--- src/rtl/seq_detector_param.sv ---
// Serial pattern detector with run-time reloadable N-bit pattern, KMP fallback,
// selectable Mealy/Moore timing, overlap mode and a saturating match counter.
module seq_detector_param #(
    parameter int           N       = 3,
    parameter logic [N-1:0] PATTERN = 3'b110,
    parameter bit           MOORE   = 1'b0,
    parameter bit           OVERLAP = 1'b1,
    parameter int           CNT_W   = 8
) (
    input  logic                       clk,
    input  logic                       rst,
    input  logic                       en,
    input  logic                       x,
    input  logic                       load,
    input  logic [N-1:0]               pat_in,
    input  logic                       clr_count,
    output logic                       y,
    output logic [CNT_W-1:0]           match_count,
    output logic [$clog2(N+1)-1:0]     state
);

    localparam int                SW        = $clog2(N + 1);
    localparam logic [SW-1:0]     S_MATCH   = SW'(N);
    localparam logic [CNT_W-1:0]  CNT_MAX   = '1;

    // State is a prefix length of the active pattern, so it stays numeric
    // rather than an enum; S_MATCH is only reachable in Moore mode.
    logic [N-1:0]     r_pattern;
    logic [SW-1:0]    r_state;
    logic [CNT_W-1:0] r_count;

    logic [SW-1:0]    w_next_state;
    logic [SW-1:0]    w_border;
    logic [SW-1:0]    w_from;
    logic [SW-1:0]    w_step;
    logic             w_match;
    logic             w_y;

    // Bit 'pos' of the pattern in arrival order (pos 0 is the first bit on x).
    function automatic logic pat_bit(input logic [N-1:0] pat, input int pos);
        logic [N-1:0] sh;
        sh = pat >> (N - 1 - pos);
        return sh[0];
    endfunction

    // Longest j <= k+1 such that (first k pattern bits, then xb) ends with
    // the first j pattern bits.
    function automatic logic [SW-1:0] f_step(input logic [N-1:0] pat, input int k,
                                             input logic xb);
        logic [SW-1:0] best;
        logic          ok;
        logic          sb;
        int            idx;
        best = '0;
        for (int j = 1; j <= N; j++) begin
            if (j <= k + 1) begin
                ok = 1'b1;
                for (int i = 0; i < N; i++) begin
                    if (i < j) begin
                        idx = k + 1 - j + i;
                        sb  = (idx == k) ? xb : pat_bit(pat, idx);
                        if (sb != pat_bit(pat, i)) ok = 1'b0;
                    end
                end
                if (ok) best = SW'(j);
            end
        end
        return best;
    endfunction

    // Longest proper prefix of the pattern that is also a suffix of it.
    function automatic logic [SW-1:0] f_border(input logic [N-1:0] pat);
        logic [SW-1:0] best;
        logic          ok;
        best = '0;
        for (int j = 1; j < N; j++) begin
            ok = 1'b1;
            for (int i = 0; i < N; i++) begin
                if (i < j && pat_bit(pat, i) != pat_bit(pat, N - j + i)) ok = 1'b0;
            end
            if (ok) best = SW'(j);
        end
        return best;
    endfunction

    always_comb begin
        w_border = f_border(r_pattern);
        w_from   = r_state;
        if (MOORE && r_state == S_MATCH) begin
            w_from = OVERLAP ? w_border : '0;
        end
        w_step = f_step(r_pattern, int'(w_from), x);
    end

    always_comb begin
        w_next_state = r_state;
        w_match      = 1'b0;
        w_y          = 1'b0;
        if (load) begin
            w_next_state = '0;
        end else if (en) begin
            if (w_step == S_MATCH) begin
                w_match = 1'b1;
                if (MOORE)        w_next_state = S_MATCH;
                else if (OVERLAP) w_next_state = w_border;
                else              w_next_state = '0;
            end else begin
                w_next_state = w_step;
            end
        end
        if (MOORE) w_y = (r_state == S_MATCH) && !load && !rst;
        else       w_y = w_match && !rst;
    end

    always_ff @(posedge clk) begin
        if (rst) begin
            r_state   <= '0;
            r_pattern <= PATTERN;
            r_count   <= '0;
        end else begin
            r_state <= w_next_state;
            if (load) r_pattern <= pat_in;
            if (clr_count) begin
                r_count <= '0;
            end else if (w_match && r_count != CNT_MAX) begin
                r_count <= r_count + 1'b1;
            end
        end
    end

    assign y           = w_y;
    assign match_count = r_count;
    assign state       = r_state;

endmodule

--- config.mk ---
export PLATFORM = asap7
export DESIGN_NAME = seq_detector_param
export DESIGN_NICKNAME = d
export VERILOG_FILES = /design/src/rtl/seq_detector_param.sv
export SDC_FILE = /design/constraint.sdc
export NUM_CORES = 1
export LEC_CHECK = 0
export BUFFER_PORTS_ARGS = -buffer_cell BUFx3_ASAP7_75t_R
export CELL_PAD_IN_SITES_DETAIL_PLACEMENT = 1
export CELL_PAD_IN_SITES_GLOBAL_PLACEMENT = 1
export CORE_AREA = 1 1 7.6 5.9
export CORNER = BC
export CTS_CLUSTER_SIZE = 20
export DETAILED_ROUTE_END_ITERATION = 8
export DIE_AREA = 0 0 8.6 6.9
export HOLD_SLACK_MARGIN = 3.0
export PLACE_DENSITY = 0.85
export SYNTH_ARGS = -nofsm -noshare
export SYNTH_HDL_FRONTEND = slang
export SYNTH_SLANG_ARGS = --single-unit
--- constraint.sdc ---
# times in ps, capacitances in fF
create_clock -name clk -period 213 [get_ports clk]
set_input_delay 42.6 -clock clk [delete_from_list [all_inputs] [get_ports clk]]
set_output_delay 42.6 -clock clk [all_outputs]
set_load 1 [all_outputs]
Word-level counts from Yosys, hierarchy flattened
Cells that the tools add are included.

storage, ports and cells
  register bits after elaboration = 13

cells by class
  muxes and demuxes = 29
  reduce and logical (&&, ||, !) cells = 5
  shift operators = 6
  eq/ne operators = 17
  magnitude comparators = 3
  $add $sub $neg = 14

operators with widths
  operator                                                               count
  3-bit by 32-bit >> shifter with 1-bit output                           6
  32-bit by 3-bit == test with 1-bit output                              4
  3-bit by 32-bit subtractor with 32-bit output, first input constant    4
  3-bit by 32-bit <= comparator with 1-bit output, first input constant  2
  32-bit by 2-bit adder with 32-bit output, second input constant        1
  2-bit by 32-bit <= comparator with 1-bit output, first input constant  1
  32-bit by 2-bit subtractor with 32-bit output, second input constant   1
  32-bit by 3-bit subtractor with 32-bit output, second input constant   1
  1-bit two-way mux                                                      22
  2-bit two-way mux                                                      7
  1-bit != test                                                          9
  8-bit by 1-bit adder with 8-bit output, second input constant          1
  8-bit != test, second input constant                                   1
  3-bit by 5-bit subtractor with 6-bit output, first input constant      1
  4-bit by 2-bit adder with 5-bit output, second input constant          1
  4-bit by 3-bit adder with 5-bit output, second input constant          1
  5-bit by 3-bit == test with 1-bit output                               1
  3-bit by 4-bit subtractor with 5-bit output, first input constant      1
  4-bit by 3-bit == test with 1-bit output                               1
  2-bit OR reduction                                                     2
  3-bit by 2-bit subtractor with 4-bit output, second input constant     1
  2-bit by 1-bit adder with 3-bit output, second input constant          1
  2-bit == test, second input constant                                   1
  1-bit logical AND                                                      2
  1-bit logical NOT                                                      1

Longest topological paths before layout
Gate-level depths: netlist of the first run.

  word-level depth = 19
  gate-level depth with buffers = 7

Least setup slack after synthesis of the first run
Ideal clock, no wire load.

  kind = reg2out
  from = reg r_pattern[2]
  to = out y
  stages on the path, launching flop included = 6
  slack = 21.2 ps
  required time = 170.4 ps
  arrival time = 149.2 ps
  path through = DFFHQNx1 -> OA211x2 -> OR3x1 -> AND4x1 -> BUFx6f -> AND2x2

between the ends
  word-level cells in the longest chain between the ends = 16

RTL lines
  element                                       RTL line  RTL
  from (decl)                                   28        logic [N-1:0] r_pattern;
  from (signal assigned)                        122       if (load) r_pattern <= pat_in;
  3-bit by 32-bit >> shifter with 1-bit output  42        sh = pat >> (N - 1 - pos);
  1-bit two-way mux                             61        sb = (idx == k) ? xb : pat_bit(pat, idx);
  1-bit != test                                 62        if (sb != pat_bit(pat, i)) ok = 1'b0;
  1-bit two-way mux                             62
  1-bit two-way mux                             56        if (j <= k + 1) begin
  1-bit two-way mux                             65        if (ok) best = SW'(j);
  2-bit two-way mux                             56
  2-bit two-way mux                             65
  2-bit two-way mux                             56
  2-bit two-way mux                             65
  2-bit two-way mux (*)                         56
  2-bit == test (*)                             102       if (w_step == S_MATCH) begin
  1-bit two-way mux (*)                         102
  1-bit two-way mux (*)                         101       end else if (en) begin
  1-bit two-way mux (*)                         99        if (load) begin
  1-bit logical AND (*)                         112       else w_y = w_match && !rst;
  to (decl)                                     17        output logic y,

Every way passes the cells marked *; elsewhere a longest branch is shown, timed or not. The select of a mux whose other input is x is not followed.

Worst setup path after layout of the first run
  from = reg r_pattern[0]
  to = out y

Same word-level chain as after synthesis.

==> results of run 1 <==
cell families (layout without fill, tap and decap cells):
logic type | after synthesis | in the layout | synth area share, %
xor+xnor | 3 | 3 | 4.116
simple gates | 47 | 47 | 38.26
flops | 13 | 13 | 31.48
buf+inv | 20 | 52 | 9.443
compound gates | 18 | 18 | 16.71
metrics by stage:
step                area (um^2)  instances  total power, W  setup WS [ps]  util [%]
global route              15.69        167       0.0001869         -8.483     52.31
CTS                       15.41        164       0.0001808         -4.680     51.39
finish                    15.69        167       0.0001824         -4.026     52.31
floorplan                 12.04        101       0.0001162          21.16         -
detailed placement        14.58        154       0.0001246          19.91     48.61
global placement          14.58        154       0.0001240          19.39     48.61
synth_stat cells:
cell	count
BUFx6f	2
INVx2	1
NAND2x1	8
XNOR2x2	1
OR3x1	5
OA211x2	4
INVx1	16
DFFHQNx1	13
OR2x2	4
NOR2x1	5
OR4x1	4
AND3x2	1
XNOR2x1	1
AND2x2	4
OR4x2	2
OA21x2	4
AO21x1	7
AND4x1	3
XOR2x2	1
AOI211x1	1
BUFx3	1
AOI21x1	1
AO31x2	1
NOR3x1	4
OR5x1	1
AND3x1	6
where the power goes:
| part | internal [W] | switching (W) |
|---|---|---|
| registers | 0.0000935 | 0.00000227 |
| logic | 0.0000170 | 0.0000136 |
| clock network | 0.0000250 | 0.0000309 |
| total | 0.000136 | 0.0000468 |
worst max-delay path, stage by stage, from the launching register on:
cell and delay [ps]:
DFFHQNx2 52, OA211x2 27, OR3x1 21, AND4x1 15
AND2x2 15, BUFx3 12
worst paths after layout:
| path | from | endpoint | slack [ps] | depth (start not counted) |
|---|---|---|---|---|
| max | r_pattern[0] | y | -4 | 5 |
| min | rst | state[1] | 19 | 2 |
| max reg2reg | r_pattern[0] | match_count[7] | 22 | 6 |
| min reg2reg | match_count[7] | match_count[7] | 41 | 1 |
layer usage:
| layer | routed length (um) | track usage, % | part of all wire (%) | vias up |
|---|---|---|---|---|
| M4 | 24 | 2.109 | 8.6 | 12 |
| M2 | 110 | 11.97 | 39 | 520 |
| M7 | 0 | 0 | 0 | - |
| M5 | 8 | 1.525 | 2.9 | 0 |
| M6 | 0 | 0 | 0 | 0 |
| M3 | 136 | 11.32 | 49 | 57 |
| M1 | - | - | - | 406 |
layout make-up:
| type | instances | area, um^2 |
|---|---|---|
| Clock buffer | 4 | 0.2916 |
| Fill cell | 216 | 14.30 |
| Inverter | 17 | 0.7582 |
| Multi-Input combinational cell | 68 | 7.115 |
| Sequential cell | 13 | 3.820 |
| Tap cell | 34 | 0.9914 |
| Timing Repair Buffer | 31 | 2.712 |
registers in the layout, summed over array words and instances, names as in the netlist:
name,count
match_count,8
r_pattern,3
state,2
what timing repair did:
item	4_1_cts	5_1_grt
pin swaps	2	0
resized for setup	1	1
endpoints found under the hold margin	0	0
setup endpoints to repair	1	1
setup buffers	6	3
hold buffers	0	0
==> results.tsv, run 1 <==
stage	metric	value	unit
drt	Remaining DRCs	0	
sta	crit path time final	217.0	ps
sta	Worst Slack Setup Final	-4.026	ps
cells_and_area	layout net count	143	
clock_network	clock tree from TritonCTS	built	
synth	Yosys warnings	1	
worst_setup_path	Req. time, crit path	170	ps
clock_network	Num CTS Buffers	3	
synth	Mean Syn Cell Area	0.1192	um^2
sta	RSZ-0062 raised after global routing	true	
synth	Synth top area share	31.48	%
clock_network	Root Driver	BUFx2	
clock_network	# clock sinks	13	
synth	Seq/Total Area, Yosys	31.48	%
global_routing	largest net degree at the start of global routing	9	
sta	Final setup viols	1	
global_routing	vias in the first global route	1012	
sta	final-report max-slew violation count	0	
sta	Final Hold Vio Count	0	
worst_setup_path	Critical Path Sink Type	output port	
worst_setup_path	startpoint types	register	
sta	final hold slack	19.02	ps
sta	slew margin rel.	86.95	%
global_routing	first-pass GRT wire length	436	um
clock_network	H-tree levels	1	
global_routing	all-layer global routing usage	5.564	%
cells_and_area	commonest cells after routing, fill and taps aside	BUFx3, INVx1, DFFHQNx1	
power_and_ir_drop	cell area power density	11630	mW/mm^2
worst_setup_path	CP arrival	174	ps
drt	Detail Route Antenna Nets	0	
place	GP Congestion	0.4652	
cells_and_area	commonest non-fill, non-tap cell in the layout	BUFx3	
synth	Synth Instances	101	
die	effective utilization at floorplan	40.16	%
synth	Seq cells post-synth	13	
drt	First DRT Iteration DRCs	21	
die	die height	6.900	um
die	I/O Pins	20	
worst_setup_path	critical path class	register to output port	
clock_network	Reg clk slew, reported paths	18	ps
drt	wire per inst	1.671	um
power_and_ir_drop	Peak supply drop	1.943	mV
drt	Vias	995	
worst_setup_path	crit-path max FO	5	
synth	largest area contributor in the netlist	DFFHQNx1	
drt	Vias/cell	5.958	
drt	DRT Pass-1 Iters	2	
outcome	failing checks	negative setup slack	
synth	Syn Nets	110	
clock_network	clock buffer depth	2	
cells_and_area	# diodes	0	
cells_and_area	Area Growth Syn to Fin	30.27	%
sta	fmax	4608	MHz
synth	cell area after synthesis	12.04	um^2
sta	period utilization	101.9	%
place	port buffer count	19	
global_routing	Overflow after GRT	0	
power_and_ir_drop	Leak	10.50	nW
die	die area	59.34	um^2
outcome	status	finished with violations	
sta	Final TNS setup	-4.026	ps
synth	top cells by area, synth	DFFHQNx1, INVx1, NAND2x1, NOR3x1, AO21x1	
sta	actual slew at the worst max-slew pin	41.75	ps
drt	drt total wl	279	um
sta	Layout Skew	2.352	ps
synth	Distinct cells, synth	26	
place	HPWL Detailed	201.6	um
die	Core ar.	29.99	um^2
die	row count	17	
clock_network	Clk Latency, worst-skew pair	31	ps
cells_and_area	share of layout cells above drive strength 1	45.11	%
job	max capacitance violation total	0	
die	Die Width	8.600	um
hold_path	Hold Crit Class	primary input to register	
Power figures use the tool's default switching activity.
==> run 2: changes to the inputs <==
Settings changed: CAP_MARGIN set to 20, CORE_AREA 1 1 7.6 5.9 to 1 1 7.4 5.7, DIE_AREA 0 0 8.6 6.9 to 0 0 8.4 6.7, PLACE_DENSITY 0.85 to 0.9, SETUP_SLACK_MARGIN set to 30.0.
Clock period 213 ps to 260 ps, I/O delays scaled along.
==> run 2 against run 1 <==
Compared with the run above: the run now ends clean; worst setup slack better by 35 ps; clock power down 17%; critical path type unchanged; count of clock-buffer cells in the layout unchanged; via count up 1.7%; die area down 5.2%; largest cell class unchanged; clock skew down 0.32 ps; core utilization up 0.73 points; sequential share of layout area up 0.46 points.
==> results.tsv, run 2 (synthesis results as in run 1) <==
stage	metric	value	unit
sta	period utilization	88.08	%
power_and_ir_drop	internal power	0.0001103	W
drt	First DRT Iteration DRCs	20	
die	die height	6.700	um
clock_network	Reg clk slew, reported paths	18	ps
job	max capacitance violation total	0	
cells_and_area	final core utilization	53.04	%
drt	Remaining DRCs	0	
global_routing	all-layer global routing usage	7.261	%
power_and_ir_drop	Comb power frac	16.1	%
cells_and_area	share of layout cells above drive strength 1	45.38	%
sta	final-report max-slew violation count	0	
sta	Final TNS setup	0	ps
cells_and_area	commonest cells after routing, fill and taps aside	BUFx3, INVx1, DFFHQNx1	
die	effective utilization at floorplan	41.18	%
global_routing	first-pass GRT wire length	485	um
place	port buffer count	19	
drt	DR WL M4	19	um
clock_network	Num CTS Buffers	3	
die	Die Width	8.400	um
place	Placement Cell Area	14.41	um^2
drt	Detail Route Antenna Nets	0	
drt	wire per inst	1.829	um
global_routing	largest net degree at the start of global routing	9	
sta	Final Hold Vio Count	0	
clock_network	Root Driver	BUFx2	
drt	wire length on M3	139	um
drt	drt total wl	300	um
worst_setup_path	startpoint types	register	
worst_setup_path	critical path class	register to output port	
global_routing	Top Usage Layer GRT	M2	
sta	slew margin rel.	81.71	%
power_and_ir_drop	sw power	0.00003911	W
sta	RSZ-0062 raised after global routing	true	
power_and_ir_drop	cell area power density	9632	mW/mm^2
power_and_ir_drop	Leak	10.43	nW
outcome	status	finished, final reports clean	
cells_and_area	# diodes	0	
clock_network	Clk Latency, worst-skew pair	32	ps
place	GP Congestion	0.4582	
global_routing	vias in the first global route	1029	
worst_setup_path	Critical Path Sink Type	output port	
power_and_ir_drop	Peak supply drop	1.819	mV
place	HPWL Detailed	205.5	um
clock_network	clock tree from TritonCTS	built	
sta	Final setup viols	0	
clock_network	Hold-fix buffers, CTS	0	
global_routing	GR Util M2	14.95	%
power_and_ir_drop	Clk pwr share	31.2	%
sta	fmax	4367	MHz
sta	crit path time final	229.0	ps
worst_setup_path	Req. time, crit path	208	ps
cells_and_area	Finished Cell Area	15.51	um^2
cells_and_area	Area Growth Syn to Fin	28.81	%
drt	DRT Pass-1 Iters	3	
clock_network	# clock sinks	13	
clock_network	H-tree levels	1	
clock_network	clock buffer depth	2	
cells_and_area	layout net count	140	
die	Core ar.	29.25	um^2
drt	Vias	1012	
global_routing	Overflow after GRT	0	
drt	M2 wire length	120	um
global_routing	M4 Usage GRT	2.341	%
cells_and_area	commonest non-fill, non-tap cell in the layout	BUFx3	
die	row count	17	
power_and_ir_drop	Sequential Power Share	52.7	%
power_and_ir_drop	Switching Share	26.18	%
cells_and_area	fill count	228	
cells_and_area	combined flip-flop and latch cell area	3.849	um^2
sta	actual slew at the worst max-slew pin	58.54	ps
sta	Layout Skew	2.032	ps
worst_setup_path	CP arrival	177	ps
die	I/O Pins	20	
drt	Vias/cell	6.171	
worst_setup_path	crit-path max FO	5	
hold_path	Hold Crit Class	primary input to register	
cells_and_area	multi-input logic area	7.115	um^2
global_routing	M3 GRT Util	14.51	%
die	die area	56.28	um^2
cells_and_area	Largest register FFs	8	
[run 2: changes by cell type in the layout (fill, tap and decap cells not counted), sizes merged]
cell and change:
BUF -3
[run 2: power by group through the flow]
| stage | Sequential (W) | Clock [W] | Combinational, W |
|---|---|---|---|
| after floorplan | 0.0000809 | 0 | 0.0000143 |
| after global placement | 0.0000823 | 0 | 0.0000183 |
| after detailed placement | 0.0000825 | 0 | 0.0000187 |
| after CTS | 0.0000788 | 0.0000457 | 0.0000235 |
| after global routing | 0.0000788 | 0.0000486 | 0.0000249 |
| final | 0.0000788 | 0.0000466 | 0.0000240 |
[run 2: path summary, 6_finish.rpt]
kind | endpoint | start | slack (ps) | cells after the start
setup / recovery | y | r_pattern[0] | 31 | 5
hold / removal | state[1] | rst | 30 | 2
setup reg to reg | match_count[7] | r_pattern[0] | 73 | 5
hold reg to reg | match_count[7] | match_count[7] | 40 | 1
[run 2: critical path, stage by stage, from the launching register on]
cell      delay, ps
DFFHQNx2         53
OA211x2          29
OR3x1            21
AND4x1           15
AND2x2           15
BUFx3            12
[run 2: metrics by stage]
step | cells | power, W | setup WS [ps] | hold WS [ps]
after detailed placement | 152 | 0.0001011 | 51.23 | 39.59
after floorplan | 101 | 0.00009519 | 58.76 | 37.68
after CTS | 162 | 0.0001480 | 30.51 | 28.45
final | 164 | 0.0001494 | 31.00 | 30.22
after global placement | 152 | 0.0001006 | 52.73 | 38.98
after global routing | 164 | 0.0001522 | 26.99 | 29.19
[run 2: area by class of cell]
cell class | instances | area share (%)
Clock buffer | 4 | 1.880
Inverter | 17 | 4.887
Multi-Input combinational cell | 68 | 45.86
Sequential cell | 13 | 24.81
Tap cell | 34 | 6.391
Timing Repair Buffer | 28 | 16.17
[run 2: timing repair]
item                                    in CTS  in global routing
resized for setup                            3                  1
endpoints found under the hold margin        0                  0
endpoints found under the setup margin       1                  1
setup buffers                                6                  2
pin swaps                                    0                  3
[run 2: layer usage]
layer | share of wire (%) | vias to the layer above
M7 | 0 | -
M6 | 0 | 0
M5 | 6.7 | 0
M4 | 6.3 | 17
M3 | 46 | 39
M2 | 40 | 555
M1 | - | 401
